--- config.mk ---
export PLATFORM = asap7
export DESIGN_NAME = sisr_bist_ctrl
export DESIGN_NICKNAME = d
export VERILOG_FILES = /design/src/rtl/sisr_bist_ctrl.sv
export SDC_FILE = /design/constraint.sdc
export NUM_CORES = 1
export LEC_CHECK = 0
export ABC_AREA = 1
export BUFFER_PORTS_ARGS = -buffer_cell BUFx2_ASAP7_75t_R
export CORE_UTILIZATION = 50
export CORNER = WC
export DETAILED_ROUTE_END_ITERATION = 7
export GPL_TIMING_DRIVEN = 0
export PLACE_DENSITY_LB_ADDON = 0.25
export SETUP_SLACK_MARGIN = 10.0
export SLEW_MARGIN = 10
export SYNTH_ARGS = -nofsm -noshare
export SYNTH_HDL_FRONTEND = slang
export SYNTH_SLANG_ARGS = --single-unit
export TNS_END_PERCENT = 100
--- constraint.sdc ---
# times in ps, capacitances in fF
create_clock -name clk -period 1280 [get_ports clk]
set_input_delay 256 -clock clk [delete_from_list [all_inputs] [get_ports clk]]
set_output_delay 256 -clock clk [all_outputs]
set_load 5 [all_outputs]
--- src/rtl/sisr_bist_ctrl.sv ---
// ---------------------------------------------------------------------------
// sisr_bist_ctrl
// BIST session controller with a serial-input signature register (SISR).
// Sits downstream of the serial random sequence generator: enables the
// generator for `length` cycles, compacts the serial response into an n-bit
// signature, compares it with a golden value and reports pass/fail.
//
// Ports
//   clk        rising-edge clock
//   rst        asynchronous, active-high reset
//   start      begin a session (honoured in IDLE or DONE only)
//   length     number of serial bits to compact, latched on start
//   poly       SISR feedback taps (same encoding as the generator), used live
//   golden     expected signature, sampled in COMPARE
//   Sin        serial response bit
//   gen_en     generator enable, high only while compacting
//   busy       high while compacting or comparing
//   done       session finished, held until the next start
//   pass       signature matched golden, valid while done=1
//   signature  current SISR contents
// ---------------------------------------------------------------------------
module sisr_bist_ctrl #(
  parameter int n  = 8,
  parameter int CW = 16
) (
  input  logic          clk,
  input  logic          rst,
  input  logic          start,
  input  logic [CW-1:0] length,
  input  logic [n-1:0]  poly,
  input  logic [n-1:0]  golden,
  input  logic          Sin,
  output logic          gen_en,
  output logic          busy,
  output logic          done,
  output logic          pass,
  output logic [n-1:0]  signature
);

  typedef enum logic [1:0] {
    IDLE    = 2'd0,
    RUN     = 2'd1,
    COMPARE = 2'd2,
    DONE    = 2'd3
  } state_t;

  state_t        state;
  logic [n-1:0]  sig;
  logic [CW-1:0] cnt;
  logic [CW-1:0] len_q;

  // One SISR shift: sig[0] is the feedback bit, Sin enters at the top.
  function automatic logic [n-1:0] sisr_next(input logic [n-1:0] s,
                                             input logic          din,
                                             input logic [n-1:0]  taps);
    logic [n-1:0] r;
    logic         fb;
    fb       = s[0];
    r        = '0;
    r[n-1]   = fb ^ din;
    for (int i = 0; i < n - 1; i++) begin
      r[i] = (fb & taps[i]) ^ s[i+1];
    end
    return r;
  endfunction

  // len_q is nonzero whenever RUN is entered, so len_q-1 never underflows;
  // cnt tops out at len_q-1 <= 2^CW-2 before leaving RUN, so it cannot wrap.
  logic last_bit;
  assign last_bit = (cnt == (len_q - 1'b1));

  always_ff @(posedge clk or posedge rst) begin
    if (rst) begin
      state <= IDLE;
      sig   <= '0;
      cnt   <= '0;
      len_q <= '0;
      pass  <= 1'b0;
    end else begin
      case (state)
        IDLE, DONE: begin
          if (start) begin
            sig   <= '0;
            cnt   <= '0;
            len_q <= length;
            pass  <= 1'b0;
            state <= (length == '0) ? COMPARE : RUN;
          end
        end
        RUN: begin
          sig <= sisr_next(sig, Sin, poly);
          cnt <= cnt + 1'b1;
          if (last_bit) state <= COMPARE;
        end
        COMPARE: begin
          pass  <= (sig == golden);
          state <= DONE;
        end
        default: state <= IDLE;
      endcase
    end
  end

  // Decoded straight from the state register so an asynchronous reset drops
  // gen_en immediately.
  assign gen_en    = (state == RUN);
  assign busy      = (state == RUN) || (state == COMPARE);
  assign done      = (state == DONE);
  assign signature = sig;

endmodule
-- Word-level counts from Yosys, hierarchy flattened
Cells that the tools add are included.
- register bits: 43
- input bits: 36
- output and inout bits: 12
- $add $sub $neg: 2
- equality and inequality tests: 7
- multiplexer cells: 10
- bitwise operators: 15
- reductions and logical operators: 10
- operator list (operator ; number):
    16-bit one-hot mux with 2 select lines ; 1
    16-bit by 1-bit adder with 16-bit output (second input constant) ; 1
    16-bit == test ; 1
    16-bit zero test ; 1
    16-bit 2-to-1 mux ; 1
    8-bit one-hot mux with 2 select lines ; 1
    16-bit by 1-bit subtractor with 16-bit output (second input constant) ; 1
    8-bit == test ; 1
    8-bit 2-to-1 mux ; 1
    2-bit AND reduction ; 4
    1-bit bitwise XOR ; 8
    1-bit bitwise AND ; 7
    2-bit 2-to-1 mux ; 3
    2-bit one-hot mux with 3 select lines ; 1
    2-bit == test (second input constant) ; 2
    2-bit nonzero test ; 2
    2-bit by 1-bit == test with 1-bit output (second input constant) ; 1
    2-bit zero test ; 1
    2-bit by 1-bit inequality test with 1-bit output (second input constant) ; 1
    2-bit inequality test (second input constant) ; 1
    1-bit one-hot mux with 2 select lines ; 1
    2-bit OR reduction ; 1
    1-bit logical OR ; 1
    1-bit 2-to-1 mux ; 1

-- Longest topological paths before layout
- word-level depth: 4
- gate-level depth with buffers: 13

-- Worst setup path before layout
No wires, ideal clock.
- path type: register to output
- start point: register state[0]
- end point: output port busy
- arrival: 250.1 ps
- required time: 1024.0 ps
- setup slack: 773.9 ps
- stages on the path, launching flop included: 5
- buffers on the path: 0
- cells stage by stage: DFFASRHQNx1 INVx2 NOR2x2 NOR2x2 INVx1
- longest elaborated chain between the ends: 2
- RTL lines (item ; line ; text):
    start: declaration ; 47 ; state_t state;
    start signal: assignment ; 87 ; state <= (length == '0) ? COMPARE : RUN;
    2-bit by 1-bit == test with 1-bit output / 2-bit == test (equally long branches) ; 107 ; assign busy = (state == RUN) || (state == COMPARE);
    1-bit logical OR (*) ; 107 ;
    end: declaration ; 34 ; output logic busy,
Mark *: on every way between the ends. The rest lies on a longest branch, timed or not.

-- Final worst setup path
Ends and elaborated chain as after synthesis.

==> reports/results.txt <==
status -> finished, final reports clean
WL per Instance -> 1.60 µm
worst hold-check path type -> reg2reg
max-slew violations -> 0
NumNets Final -> 499
Synth area leaders -> DFFASRHQNx1 34%, NOR2x1 6.9%, AO21x1 5.8%
synthesized area per cell -> 0.132 µm²
cell with the most instances after synthesis -> INVx1
vias per std cell -> 6.03
global-route wire length before repair -> 1.44 mm
Tot Pwr -> 0.194 mW
cts hold-fix bufs -> 0
row count -> 36
setup bufs post-CTS -> 0
CTS Sinks -> 43
Yosys top cell by area -> DFFASRHQNx1
DRT Pass-1 Iters -> 3
CTS Buffer Depth -> 2
share of cells above drive strength 1 -> 0.340
#FFs+latches synth -> 43
die span in x -> 11.8 µm
H-tree levels -> 2
Setup Total Neg Slack -> 0 ps
aggregate routed wire length -> 853 µm
pin count of the biggest net entering global routing -> 19
launch point of the worst reg-to-reg path -> state[0]
Filler cells -> 538
Max-slew headroom -> 0.664
grt ovf -> 0
crit path cell chain -> INVx2 > NOR2x2 > NOR2x2 > INVx1 > BUFx2
vias in the first global route -> 3230
CTS Root Cell -> BUFx2
Buf/Inv on CP -> 3
P_leak -> 524 nW
CP startpoint -> state[0]
CTS tree -> done
Worst path slowest cell -> DFFASRHQNx1
worst hold margin -> 83.7 ps
full die area -> 140 µm²
Hold Crit Depth -> 1
Worst IR Drop VDD -> 1230 µV
cell mode on critical path -> NOR2x2
Max Freq -> 1.54 GHz
Final Hold Fails -> 0
Max FO, Critical Path -> 5
Final Skew -> 9.28 ps
Core Area -> 95.0 µm²
WP depth -> 5
CP Capture Type -> output port
CP delay by family, top -> flip-flops
via count -> 3218
port bufs -> 46
Starting Density -> 0.508
Area growth syn-to-layout -> 16.9%
power density cells -> 3440 nW/µm²
dpl hpwl -> 700 µm
Mapped Cells -> 366
final core occ -> 0.594
CTS buffer count -> 5
number of DRC markers in iteration 0 -> 106
Post-synth ARST share -> 1.00
CP required -> 1024 ps
top_reg_cell synth -> DFFASRHQNx1
Hold Crit Start -> pass
critical path's largest stage delay -> 140 ps
Post-synth top cells -> 56 x INVx1, 43 x DFFASRHQNx1, 38 x NOR2x1
R2R depth -> 9
GP Congestion -> 0.554
Distinct cells, synth -> 32
number of remaining DRC errors -> 0
Die Y -> 11.8 µm
yosys warns -> 1
Tot GR Track Use -> 0.0796
slew of the pin with the lowest slew margin -> 108 ps
Ant. Diodes -> 0
Final setup violation count -> 0
critical path class -> reg2out
Post-CTS Resized -> 0
Ports -> 48
latest clock arrival within the worst-skew pair -> 81 ps
post-synthesis cell area -> 48.3 µm²
Clk pin slew, worst setup/hold paths -> 58 ps
area share of the largest cell type after synthesis -> 0.338
Seq/Total Area, Yosys -> 0.338
Data arrival, critical path -> 393 ps
RSZ-0062 raised after global routing -> false
fin crit share -> 0.507
Max-cap violations -> 0
Worst setup SP type -> register
Routed Antenna Nets -> 0
Final Critical Period -> 649 ps
-- where the power goes --
part	switching (mW)	internal [mW]
Sequential	0.0146	0.0405
Combinational	0.0671	0.0582
Clock	0.00935	0.00374
Total	0.0910	0.102
-- flip-flops by register name, indices dropped and copies added (netlist names) --
signal     flops
cnt           16
len_q         16
pass           1
signature      8
state          2
-- cells by family (layout without fill, tap and decap cells) --
kind of cell,after synthesis,after routing,share of synthesized area
flip-flops,43,43,0.338
AO/OA/AOI/OAI,75,75,0.162
AND/OR/NAND/NOR,129,129,0.298
other,1,43,0.000906
buffers and inverters,87,141,0.0979
XOR/XNOR,31,31,0.103
-- metal layers --
layer | part of all wire | GRT usage | wire length [µm] | vias to the layer above
M7 | 0 | 0 | 0 | -
M6 | 0 | 0 | 0 | 0
M5 | 0.052 | 0.0307 | 44 | 0
M4 | 0.064 | 0.0160 | 55 | 47
M3 | 0.52 | 0.164 | 442 | 132
M2 | 0.36 | 0.178 | 311 | 1733
M1 | - | - | - | 1306
-- stage by stage --
step                cell area, µm²  setup WS (ps)  instances
global placement              55.5            724        526
CTS                           56.4            632        534
global route                  56.4            615        534
floorplan                     50.1            774        408
detailed placement            56.0            723        528
finish                        56.4            631        534
-- final cells by class --
type                       instances  area, µm²  area share
buffer                            26       1.98      0.0351
clock buffer                       6      0.437     0.00775
inverter                          61       2.76      0.0488
multi-input combinational        235       27.2       0.482
sequential                        43       16.3       0.289
tap                               72       2.10      0.0372
tie                               43       1.88      0.0333
timing repair buffer              48       3.79      0.0672
-- layout by cell type (no fill, tap or decap), types with 2 or more instances in the layout --
| cell | instances |
|---|---|
| NOR3x2 | 2 |
| NOR3x1 | 4 |
| OR3x1 | 11 |
| NAND3x1 | 5 |
| NOR2x2 | 9 |
| OA21x2 | 3 |
| AO21x1 | 32 |
| OR2x2 | 2 |
| AND3x1 | 4 |
| AO32x1 | 17 |
| NOR2x1 | 38 |
| OAI21x1 | 15 |
| DFFASRHQNx1 | 43 |
| TIEHIx1 | 43 |
| INVx2 | 6 |
| OR4x1 | 5 |
| NAND3x2 | 4 |
| XNOR2x2 | 13 |
| XOR2x2 | 17 |
| AOI21x1 | 6 |
| AND2x2 | 10 |
| NAND2x1 | 23 |
| BUFx2 | 76 |
| NAND2x2 | 10 |
| INVx1 | 55 |
-- path summary, 6_finish.rpt --
kind | endpoint | slack (ps)
setup / recovery | busy | 631
hold / removal | pass | 84
setup reg to reg | signature[0] | 789
hold reg to reg | pass | 84
max in group asynchronous | len_q[6] | 995
min in group asynchronous | signature[5] | 182
Power figures use the tool's default switching activity.
